$ cat config.mk
export PLATFORM = asap7
export DESIGN_NAME = fp_cmp_rr_scheduler
export DESIGN_NICKNAME = d
export VERILOG_FILES = /design/src/rtl/fp_sched_pkg.sv /design/src/rtl/fp_cmp_rr_scheduler_rr_arbiter.sv /design/src/rtl/fp_cmp_rr_scheduler.sv
export SDC_FILE = /design/constraint.sdc
export NUM_CORES = 1
export LEC_CHECK = 0
export BUFFER_PORTS_ARGS = -buffer_cell BUFx2_ASAP7_75t_R
export CAP_MARGIN = 20
export CORE_UTILIZATION = 45
export CORNER = BC
export DETAILED_ROUTE_END_ITERATION = 6
export GPL_TIMING_DRIVEN = 1
export PLACE_DENSITY = 0.89
export SLEW_MARGIN = 25
export SYNTH_ARGS = -nofsm -noshare
export SYNTH_HDL_FRONTEND = slang
export SYNTH_HIERARCHICAL = 1
export SYNTH_MINIMUM_KEEP_SIZE = 0
export SYNTH_SLANG_ARGS = --single-unit
$ cat constraint.sdc
# times in ps, capacitances in fF
create_clock -name aclk -period 320 [get_ports aclk]
set_input_delay 32 -clock aclk [delete_from_list [all_inputs] [get_ports aclk]]
set_output_delay 32 -clock aclk [all_outputs]
set_load 1 [all_outputs]
$ cat src/rtl/fp_sched_pkg.sv
// Shared types and helpers for the round-robin compare-unit scheduler.
package fp_sched_pkg;

    localparam int unsigned DEF_DATA_W  = 32;
    localparam int unsigned DEF_NUM_REQ = 4;

    // Index width that never collapses to zero bits.
    function automatic int unsigned clog2_min1(input int unsigned n);
        return (n <= 2) ? 1 : $clog2(n);
    endfunction

    localparam int unsigned DEF_TAG_W = clog2_min1(DEF_NUM_REQ);

    typedef logic [DEF_TAG_W-1:0] tag_t;

endpackage

$ cat src/rtl/fp_cmp_rr_scheduler_rr_arbiter.sv
// Combinational round-robin arbiter: one-hot grant to the first requester after ptr.
module rr_arbiter
    import fp_sched_pkg::*;
#(
    parameter  int unsigned N     = 4,
    localparam int unsigned PTR_W = clog2_min1(N)
) (
    input  logic [N-1:0]     req,
    input  logic [PTR_W-1:0] ptr,
    output logic [N-1:0]     grant
);

    logic             found;
    logic [PTR_W-1:0] idx;

    always_comb begin
        grant = '0;
        found = 1'b0;
        idx   = '0;
        // Offset N wraps back onto ptr itself, so the last grantee is lowest priority.
        for (int unsigned k = 1; k <= N; k++) begin
            idx = PTR_W'((32'(ptr) + k) % N);
            if (!found && req[idx]) begin
                grant[idx] = 1'b1;
                found      = 1'b1;
            end
        end
    end

endmodule

$ cat src/rtl/fp_cmp_rr_scheduler.sv
// Shares one fixed-latency FP less-than unit among NUM_REQ requesters, round-robin,
// tagging each issue and routing the result back to its originator.
module fp_cmp_rr_scheduler
    import fp_sched_pkg::*;
#(
    parameter  int unsigned NUM_REQ     = DEF_NUM_REQ,
    parameter  int unsigned DATA_W      = DEF_DATA_W,
    parameter  int unsigned CMP_LATENCY = 2,
    localparam int unsigned TAG_W       = clog2_min1(NUM_REQ),
    // Sized to hold CMP_LATENCY+2 outstanding operations.
    localparam int unsigned CNT_W       = $clog2(CMP_LATENCY + 3)
) (
    input  logic                      aclk,
    input  logic                      areset,
    input  logic [NUM_REQ-1:0]        req_valid,
    output logic [NUM_REQ-1:0]        req_ready,
    input  logic [NUM_REQ*DATA_W-1:0] req_value1,
    input  logic [NUM_REQ*DATA_W-1:0] req_value2,
    output logic [DATA_W-1:0]         cmp_value1,
    output logic [DATA_W-1:0]         cmp_value2,
    output logic                      cmp_issue,
    input  logic [DATA_W-1:0]         cmp_result,
    output logic [NUM_REQ-1:0]        rsp_valid,
    output logic [DATA_W-1:0]         rsp_result,
    output logic [CNT_W-1:0]          in_flight
);

    logic [NUM_REQ-1:0]     grant;
    logic [TAG_W-1:0]       ptr_q;
    logic [TAG_W-1:0]       grant_idx;
    logic                   accept;
    logic                   rsp_any;
    logic [DATA_W-1:0]      sel_value1;
    logic [DATA_W-1:0]      sel_value2;
    logic [NUM_REQ-1:0]     rsp_valid_d;

    // cmp_issue plus issue_tag_q form the stage the unit samples from;
    // pipe_* then tracks the op for the CMP_LATENCY cycles the unit takes.
    logic [TAG_W-1:0]       issue_tag_q;
    logic [CMP_LATENCY-1:0] pipe_vld_q;
    logic [TAG_W-1:0]       pipe_tag_q [CMP_LATENCY];

    rr_arbiter #(
        .N(NUM_REQ)
    ) u_arb (
        .req  (req_valid),
        .ptr  (ptr_q),
        .grant(grant)
    );

    always_comb begin
        req_ready   = areset ? '0 : grant;
        accept      = |req_ready;
        rsp_any     = |rsp_valid;
        grant_idx   = '0;
        sel_value1  = '0;
        sel_value2  = '0;
        rsp_valid_d = '0;
        for (int unsigned i = 0; i < NUM_REQ; i++) begin
            if (req_ready[i]) begin
                grant_idx  = TAG_W'(i);
                sel_value1 = req_value1[i*DATA_W +: DATA_W];
                sel_value2 = req_value2[i*DATA_W +: DATA_W];
            end
            rsp_valid_d[i] = pipe_vld_q[CMP_LATENCY-1]
                             && (pipe_tag_q[CMP_LATENCY-1] == TAG_W'(i));
        end
    end

    always_ff @(posedge aclk) begin
        if (areset) begin
            cmp_value1  <= '0;
            cmp_value2  <= '0;
            cmp_issue   <= 1'b0;
            issue_tag_q <= '0;
            pipe_vld_q  <= '0;
            for (int unsigned k = 0; k < CMP_LATENCY; k++) begin
                pipe_tag_q[k] <= '0;
            end
            rsp_valid   <= '0;
            rsp_result  <= '0;
            in_flight   <= '0;
            ptr_q       <= TAG_W'(NUM_REQ - 1);
        end else begin
            cmp_issue   <= accept;
            issue_tag_q <= grant_idx;
            if (accept) begin
                cmp_value1 <= sel_value1;
                cmp_value2 <= sel_value2;
                ptr_q      <= grant_idx;
            end
            pipe_vld_q[0] <= cmp_issue;
            pipe_tag_q[0] <= issue_tag_q;
            for (int unsigned k = 1; k < CMP_LATENCY; k++) begin
                pipe_vld_q[k] <= pipe_vld_q[k-1];
                pipe_tag_q[k] <= pipe_tag_q[k-1];
            end
            rsp_valid <= rsp_valid_d;
            if (pipe_vld_q[CMP_LATENCY-1]) begin
                rsp_result <= cmp_result;
            end
            in_flight <= in_flight + CNT_W'(accept) - CNT_W'(rsp_any);
        end
    end

endmodule
==> impl_metrics.ini, run 1 <==
[pwr]
powerDensity_nw_per_um2 = 16880
pwr-share-seq_pct = 33.8
p_clk_share_pct = 37.5
combPwrFrac_pct = 28.7
finalPower_mw = 2.029
p_switching_mw = 0.5542
leakage_nw = 72.41
p_int_mw = 1.474
switching_share_pct = 27.32
ir_drop_mv = 5.711

[logic_synthesis]
synthTopCellsByArea = DFFHQNx1 (40%), AO221x1 (11%), OA22x2 (10%)
synthTopCellsByCount = INVx1 (118), DFFHQNx1 (114), AO221x1 (64), AO32x1 (60), OA22x2 (60)
synthArstFlopShare_pct = 0
synth-compound-area-share_pct = 38.27
yosys_warnings = 33
syn_nets = 912
netlist.area_leader.share_pct = 39.88
synth_cell_type_count = 29
synth_comb_area_leader = compound AO/OA/AOI/OAI gates
ys_seq_area_share_pct = 39.88
synth_area_per_cell_um2 = 0.1351
synth_xor_area_share_pct = 0.5772
synth_area_um2 = 83.35
synthCells = 617
synth_top_cell_by_area = DFFHQNx1
synthAdderAreaFrac_pct = 0.2449
ys_ff_latch = 114
synth_top_flop_cell = DFFHQNx1
post_synth_and_or_nand_nor_area_fraction_pct = 8.186
synth.most_common_cell = INVx1

[clock_tree]
cts.sinks = 114
clockBufferDepth = 2
numCtsBuffers = 17
clk_pin_slew_ps = 12
root_buffer = BUFx4
h-tree-depth = 4
insertion_delay_ps = 61
hold_buffers = 5
cts_tree = built
cts_setup_buffers = 0
cts.repair.resized = 0

[timing]
finClkSkew_ps = 3.612
period_share_pct = 101.1
final-setup-viol-count = 1
relSlewSlack_pct = 31.91
rsz0062_at_grt = false
period_needed_ps = 323.5
fmax_ghz = 3.091
final_max_slew_viol_count = 0
finalHoldViolCount = 0
timing.final.ws_setup_ps = -3.525
setup_tns_ps = -3.525
tightest_slew_ps = 217.9

[worst_setup_path]
r2r_start = ptr_q[1]
crit_top_cell = OA21x2
critical_path.top_delay_family = compound AO/OA/AOI/OAI gates
crit_chain = INVx1 > INVx5 > OA21x2 > OA211x2 > OR2x6 > OA21x2 > BUFx3 > AO32x1 > BUFx2
cp-start-kind = flop
cp_max_fo = 62
end_kind = flop
crit_start = ptr_q[1]
rrSetupSlack_ps = -4
cp_slowest_stage_delay_ps = 44
worstSetupPathType = reg2reg
crit_required_ps = 375
slowest_stage = AO32x1
crit_arrival_ps = 378
cp_num_buf_inv = 4

[final_layout]
n_antenna_cell = 0
finalNonFillerCells = 1136
final_nets = 1318
final_layout_size_suffix_gt1_share_pct = 62.07
syn_to_final_growth_pct = 44.18

[floorplan]
core_um2 = 183.0
die-area_um2 = 243.6
die_w_um = 15.61
rows = 50
start_util_pct = 45.55
io_pins = 402
die_h_um = 15.61

[routing]
wire_per_inst_um = 2.526
drt-initial-drc-count = 393
vias = 8467
wl_um = 2869
post-route-drc-count = 0
vias_per_cell = 7.453
drt_first_pass_iters = 4
ant_nets = 0

[placed_design]
place.gp.congestion = 0.6050
place.port_buffers = 401
placed_cells = 1068
place_hpwl_um = 2125

[status]
violations = setup timing
status = complete, but fails checks

[global_route]
grt_max_degree = 68
grt-ovfl-total = 0
grt_pass1_wl_um = 4064
grt_usage_pct = 13.39
grt_pass1_vias = 7820

[min_path]
hp-start = req_value1[2]
hp-class = in2reg

[job]
max_cap_violations = 0
## cells by family (layout without fill, tap and decap cells)
group | Yosys count | in the layout
AO/OA/AOI/OAI | 244 | 244
buffers and inverters | 181 | 600
flip-flops | 114 | 114
AND/OR/NAND/NOR | 74 | 74
XOR/XNOR | 3 | 3
adder cells (fa/ha/maj) | 1 | 1
## worst min-delay path: stages
cell and delay [ps]:
BUFx2 10, AO221x1 15, AO32x1 17
## final cells by class
class	instances	area, um^2
Inverter	119	5.263
Tap cell	100	2.916
Multi-Input combinational cell	322	39.41
Clock buffer	23	5.263
Sequential cell	114	33.24
Timing Repair Buffer	449	32.97
Clock inverter	9	1.123
Fill cell	893	62.80
## cells in the final DEF, fill, tap and decap left out, types with 4 or more instances in the layout
master    Yosys  layout
AO221x1      64      64
INVx1       118     118
BUFx10        0      16
OR2x2        34      34
INVx5         1       4
AO32x1       60      60
BUFx3         2      11
NOR2x1       13      13
OA211x2      40      40
AND2x2       11      11
OA21x2       10      10
OA22x2       60      60
OR3x1         6       6
DFFHQNx1    114     114
OAI21x1       5       5
BUFx2        49     437
## flip-flops by register name (all words and copies together), names as in the netlist
register / count
cmp_value1: 32
cmp_value2: 32
rsp_result: 32
pipe_tag_q: 4
rsp_valid: 4
in_flight: 3
issue_tag_q: 2
pipe_vld_q: 2
ptr_q: 2
cmp_issue: 1
## power by group through the flow
stage          clock network, mW  registers [mW]  logic (mW)
2_1_floorplan                  0           0.699       0.385
3_3_place_gp                   0           0.701       0.554
3_5_place_dp                   0           0.702       0.557
4_1_cts                    0.764           0.685       0.560
5_1_grt                    0.783           0.688       0.604
6_report                   0.760           0.685       0.583
## per-stage QoR
| step | area (um^2) | worst slack, ps | utilization, % | hold slack (ps) |
|---|---|---|---|---|
| after global placement | 111.2 | 33.01 | 60.76 | 32.97 |
| after detailed placement | 111.2 | 30.63 | 60.76 | 33.07 |
| after global routing | 120.2 | 9.300 | 65.68 | -0.07722 |
| after floorplan | 83.35 | 25.23 | - | 32.80 |
| after CTS | 117.9 | 14.16 | 64.45 | 0.1031 |
| final | 120.2 | -3.525 | 65.68 | 2.491 |
## path summary, 6_finish.rpt
check / endpoint / cells after the start
setup / recovery: cmp_value1[21] / 9
setup reg to reg: cmp_value1[21] / 9
hold / removal: cmp_value1[2] / 3
hold reg to reg: pipe_tag_q[0][3] / 1
## routing by layer
| metal | wire [um] | GRT usage [%] | vias up |
|---|---|---|---|
| M7 | 0 | 0 | - |
| M6 | 0 | 0 | 0 |
| M5 | 307 | 8.202 | 0 |
| M4 | 548 | 10.51 | 296 |
| M3 | 1230 | 24.33 | 920 |
| M2 | 782 | 23.69 | 4149 |
| M1 | - | - | 3102 |
Power figures use the tool's default switching activity.
==> run 2: changes to the inputs <==
--- a/config.mk
+++ b/config.mk
@@ -5,13 +5,14 @@
 export SDC_FILE = /design/constraint.sdc
 export NUM_CORES = 1
 export LEC_CHECK = 0
-export BUFFER_PORTS_ARGS = -buffer_cell BUFx2_ASAP7_75t_R
+export ABC_AREA = 1
 export CAP_MARGIN = 20
-export CORE_UTILIZATION = 45
+export CORE_UTILIZATION = 60
 export CORNER = BC
 export DETAILED_ROUTE_END_ITERATION = 6
+export DONT_BUFFER_PORTS = 1
 export GPL_TIMING_DRIVEN = 1
-export PLACE_DENSITY = 0.89
+export PLACE_DENSITY = 0.85
 export SLEW_MARGIN = 25
 export SYNTH_ARGS = -nofsm -noshare
 export SYNTH_HDL_FRONTEND = slang
==> run 2 against run 1 <==
Net effect: the flow finishes with violations (hold timing, setup timing); critical path depth up 8; setup slack worse by 20 ps; count of clock-buffer cells in the layout down 5; via count grew 43%; critical path type unchanged; critical endpoint is now cmp_value2[14]; largest power group is now combinational cells.
==> impl_metrics.ini, run 2 <==
[floorplan]
die-area_um2 = 278.0
start_util_pct = 60.54
die_w_um = 16.67
die_h_um = 16.67
io_pins = 402
core_um2 = 213.4
rows = 54

[logic_synthesis]
syn_nets = 1399
ys_seq_area_share_pct = 25.73
synthTopCellsByArea = DFFHQNx1 (26%), AOI21x1 (13%), NAND2x1 (9.5%)
synth_area_um2 = 129.2
synth_top_flop_cell = DFFHQNx1
ys_ff_latch = 114
synthTopCellsByCount = INVx1 (176), NAND2x1 (140), AOI21x1 (139), DFFHQNx1 (114)
synthArstFlopShare_pct = 0
synthCells = 1104
synth_area_per_cell_um2 = 0.1170
synth_cell_type_count = 31
netlist.area_leader.share_pct = 25.73
yosys_warnings = 33
synth.most_common_cell = INVx1
synth_top_cell_by_area = DFFHQNx1

[final_layout]
n_antenna_cell = 0
reg_top3 = cmp_value1 (32), cmp_value2 (32), rsp_result (32)
final_cell_mix = BUFx2 (371), INVx1 (172), AOI21x1 (139), NAND2x1 (136), DFFHQNx1 (114)
syn_to_final_growth_pct = 34.83
final_common_cell = BUFx2
final_layout_size_suffix_gt1_share_pct = 48.37
finalNonFillerCells = 1638
final_nets = 1812

[routing]
vias = 12140
wl_um = 4418
dr_wl_m4_um = 671
post-route-drc-count = 0
wl_m3_um = 2187
top_layer = M5
drt-initial-drc-count = 219
drt_first_pass_iters = 4
m2_length_um = 1172
vias_per_cell = 7.410
wire_per_inst_um = 2.697
ant_nets = 0

[placed_design]
place.gp.congestion = 0.6158
dpl_worst_slack_ps = -5.228
place.port_buffers = 0
place_hpwl_um = 2351
placed_cells = 1176

[timing]
rsz0062_at_grt = true
period_needed_ps = 343.7
timing.final.ws_setup_ps = -23.75
final-setup-viol-count = 55
fmax_ghz = 2.909
relSlewSlack_pct = 31.01
whs_ps = -2.076
finClkSkew_ps = 3.330
period_share_pct = 107.4
finalHoldViolCount = 1
tightest_slew_ps = 220.8
setup_tns_ps = -354.8
final_max_slew_viol_count = 0

[worst_setup_path]
cp_max_fo = 29
r2r_start = ptr_q[1]
end_kind = flop
critical_path.endpoint = cmp_value2[14]
worstReg2RegEnd = cmp_value2[14]
crit_start = ptr_q[1]
reg2regPathDepth = 17
rrSetupSlack_ps = -24
crit_required_ps = 367
worstSetupPathType = reg2reg
cp-start-kind = flop
crit_arrival_ps = 390

[pwr]
p_clk_share_pct = 13.4
combPwrFrac_pct = 69.1
switching_share_pct = 46.73
powerDensity_nw_per_um2 = 29410
leakage_nw = 120.9
finalPower_mw = 5.122
pwr-share-seq_pct = 17.5
ir_drop_mv = 8.884
p_int_mw = 2.728
p_switching_mw = 2.394

[clock_tree]
cts.sinks = 114
h-tree-depth = 4
clk_pin_slew_ps = 13
clockBufferDepth = 2
insertion_delay_ps = 63
numCtsBuffers = 17
root_buffer = BUFx4
cts_tree = built

[global_route]
grt-ovfl-total = 0
grt_pass1_wl_um = 5339
grt_max_degree = 70
grt_usage_pct = 14.93
grt_pass1_vias = 10340

[status]
status = complete, but fails checks
violations = hold timing, setup timing

[min_path]
hp-class = in2reg

[job]
max_cap_violations = 0
run 2: how the worst min path moves through the flow:
stage | slack, ps | start | depth (start not counted) | end
2_1_floorplan | 33 | issue_tag_q[0] | 1 | pipe_tag_q[0][0]
5_1_grt | -2 | areset | 2 | cmp_value1[8]
3_3_place_gp | 33 | issue_tag_q[0] | 1 | pipe_tag_q[0][0]
4_1_cts | -14 | req_value1[88] | 3 | cmp_value1[24]
3_5_place_dp | 33 | pipe_tag_q[0][1] | 1 | pipe_tag_q[0][3]
6_report | -2 | areset | 2 | cmp_value2[30]
run 2: cell families (layout without fill, tap and decap cells):
kind of cell / after synthesis / in the layout / share of synthesized area [%]
buffers and inverters: 271 / 697 / 13.07
adder cells (fa/ha/maj): 1 / 1 / 0.1580
AND/OR/NAND/NOR: 318 / 318 / 25.67
flip-flops: 114 / 114 / 25.73
AO/OA/AOI/OAI: 397 / 397 / 34.99
XOR/XNOR: 3 / 3 / 0.3837
run 2: area by class of cell:
cell class / instances / area, um^2
multi-input combinational: 719 / 80.00
timing repair buffer: 479 / 42.56
fill: 671 / 39.19
sequential: 114 / 33.24
inverter: 186 / 8.588
clock buffer: 18 / 3.805
tap: 108 / 3.149
clock inverter: 14 / 2.829
run 2: repair_timing:
item                       4_1_cts  5_1_grt
cloned                           2        9
pin swaps                        3       48
hold buffers                   245      146
setup endpoints to repair       46       66
setup buffers                    8       25
hold endpoints to repair       105       60
run 2: critical path, cell delays in order (launching register included):
cell and delay, ps:
DFFHQNx1 35, INVx1 10, BUFx6f 18, NOR2x2 16, NAND2x2 13, NAND2x2 8, NOR2x2 12, BUFx6f 15
NAND2x2 9, OAI21x1 12, NOR2x1 14, NAND2x2 17, OAI21x1 19, BUFx24 31, AOI22x1 27, OAI21x1 13
BUFx2 17, AOI21x1 8
run 2: power groups by stage:
stage               sequential (mW)  combinational, mW  clock (mW)
floorplan                     0.908               2.58           0
global placement              0.909               2.75           0
detailed placement            0.911               2.77           0
CTS                           0.891               3.04       0.684
global route                  0.901               3.64       0.704
finish                        0.897               3.54       0.685
run 2: per-stage QoR:
stage	util, %	instance area (um^2)
2_1_floorplan	-	129.2
3_3_place_gp	61.11	130.4
3_5_place_dp	61.11	130.4
4_1_cts	73.37	156.5
5_1_grt	81.63	174.2
6_report	81.63	174.2
run 2: layer usage:
layer,GRT usage (%),vias to the layer above
M2,28.46,6103
M6,0,0
M3,29.75,1337
M4,8.395,351
M1,-,4347
M7,0,-
M5,6.738,0
==> run 3: changes to the inputs <==
--- a/config.mk
+++ b/config.mk
@@ -13,6 +13,7 @@
 export DONT_BUFFER_PORTS = 1
 export GPL_TIMING_DRIVEN = 1
 export PLACE_DENSITY = 0.85
+export RECOVER_POWER = 100
 export SLEW_MARGIN = 25
 export SYNTH_ARGS = -nofsm -noshare
 export SYNTH_HDL_FRONTEND = slang
==> run 3 against run 2 <==
Net effect: the run still ends with hold timing, setup timing unresolved; setup slack barely moved; core utilization barely moved; clock skew rose by 0.067 ps; total power barely moved; final cell count did not move; critical path depth did not move; via count rose by 0.21%; global-route usage did not move; worst hold slack barely moved; clock power barely moved; critical endpoint unchanged; largest cell class unchanged.
==> impl_metrics.ini, run 3 (synthesized netlist as in run 2, its figures left out) <==
[routing]
wl_m3_um = 2186
ant_nets = 0
wire_per_inst_um = 2.697
drt-initial-drc-count = 218
post-route-drc-count = 0
m2_length_um = 1173
wl_um = 4417
drt_first_pass_iters = 4
vias = 12160
dr_wl_m4_um = 670
vias_per_cell = 7.426

[final_layout]
final_nets = 1812
finalNonFillerCells = 1638
syn_to_final_growth_pct = 34.82
reg_top3 = cmp_value1 (32), cmp_value2 (32), rsp_result (32)
final_common_cell = BUFx2
n_antenna_cell = 0
final_layout_size_suffix_gt1_share_pct = 48.37
fill_cells = 672
final_cell_mix = BUFx2 (372), INVx1 (172), AOI21x1 (139), NAND2x1 (136), DFFHQNx1 (114)
fin_area_um2 = 174.2

[worst_setup_path]
reg2regPathDepth = 17
worstSetupPathType = reg2reg
crit_required_ps = 367
crit_arrival_ps = 390
end_kind = flop
cp-start-kind = flop
cp_max_fo = 29

[clock_tree]
cts_tree = built
h-tree-depth = 4
cts.sinks = 114
numCtsBuffers = 17
clk_pin_slew_ps = 13
insertion_delay_ps = 63
clockBufferDepth = 2
root_buffer = BUFx4

[global_route]
m3_usage_pct = 29.75
grt_usage_pct = 14.93
grt_pass1_wl_um = 5339
busiest_layer = M3
use_m4_pct = 8.395
grt_max_degree = 70
use_m2_pct = 28.46
grt_pass1_vias = 10340
grt-ovfl-total = 0

[timing]
final_max_slew_viol_count = 0
relSlewSlack_pct = 31.01
period_share_pct = 107.4
finClkSkew_ps = 3.397
finalHoldViolCount = 1
final-setup-viol-count = 55
rsz0062_at_grt = true
tightest_slew_ps = 220.8
fmax_ghz = 2.909
whs_ps = -2.055
period_needed_ps = 343.8
timing.final.ws_setup_ps = -23.77

[placed_design]
place_hpwl_um = 2351
placed_cells = 1176
place.gp.congestion = 0.6158
place.port_buffers = 0
placed_area_um2 = 130.4
dpl_worst_slack_ps = -5.228

[min_path]
hp-class = in2reg
min_path_cells = 2

[floorplan]
rows = 54
die_w_um = 16.67
core_um2 = 213.4
die-area_um2 = 278.0
start_util_pct = 60.54
die_h_um = 16.67
io_pins = 402

[pwr]
leakage_nw = 120.9
ir_drop_mv = 8.883
powerDensity_nw_per_um2 = 29410

[job]
max_cap_violations = 0

[status]
violations = hold timing, setup timing
status = complete, but fails checks
==> run 3: changes by cell type in the layout (fill, tap and decap cells not counted) <==
cell | previous run | this run
BUFx2 | 371 | 372
BUFx3 | 57 | 56
==> run 3: final timing paths <==
| check | slack [ps] | to | startpoint |
|---|---|---|---|
| worst max-delay path | -24 | cmp_value2[14] | ptr_q[1] |
| worst min-delay path | -2 | cmp_value2[30] | areset |
| worst max register to register | -24 | cmp_value2[14] | ptr_q[1] |
| worst min register to register | 32 | pipe_vld_q[1] | pipe_vld_q[0] |
==> run 3: per-layer routing <==
metal / up-vias / share of wire, %
M7: - / 0
M1: 4347 / -
M2: 6127 / 27
M6: 0 / 0
M3: 1338 / 49
M4: 351 / 15
M5: 0 / 8.8
==> run 3: per-stage QoR <==
stage | hold WS [ps] | utilization, % | TNS, ps | total power [mW]
5_1_grt | -2.201 | 81.63 | -867.8 | 5.248
3_5_place_dp | 33.05 | 61.11 | -30.90 | 3.682
2_1_floorplan | 32.84 | - | -14.92 | 3.489
6_report | -2.055 | 81.63 | -355.7 | 5.122
4_1_cts | -13.93 | 73.37 | 0 | 4.614
3_3_place_gp | 32.83 | 61.11 | 0 | 3.655
==> run 3: area by class of cell <==
| type | instances | area, um^2 | area share (%) |
|---|---|---|---|
| tap | 108 | 3.149 | 1.808 |
| timing repair buffer | 479 | 42.54 | 24.43 |
| clock inverter | 14 | 2.829 | 1.624 |
| sequential | 114 | 33.24 | 19.09 |
| clock buffer | 18 | 3.805 | 2.185 |
| multi-input combinational | 719 | 80.00 | 45.94 |
| inverter | 186 | 8.588 | 4.931 |
==> run 3: report_power, final <==
group | leakage [nW] | switching, mW | total (mW) | internal [mW]
Sequential | 18.6 | 0.0548 | 0.897 | 0.842
Combinational | 97.3 | 2.03 | 3.54 | 1.51
Clock | 5.01 | 0.309 | 0.685 | 0.376
Total | 121 | 2.39 | 5.12 | 2.73
==> run 3: what timing repair did <==
action | 4_1_cts | 5_1_grt
hold buffers | 245 | 146
setup buffers | 8 | 25
cloned | 2 | 9
setup endpoints to repair | 46 | 66
pin swaps | 3 | 48
hold endpoints to repair | 105 | 60
==> run 3: worst max-delay path, stage by stage, from the launching register on <==
cell	delay, ps
DFFHQNx1	35
INVx1	10
BUFx6f	18
NOR2x2	16
NAND2x2	13
NAND2x2	8
NOR2x2	12
BUFx6f	15
NAND2x2	9
OAI21x1	12
NOR2x1	14
NAND2x2	17
OAI21x1	19
BUFx24	31
AOI22x1	27
OAI21x1	13
BUFx2	17
AOI21x1	8
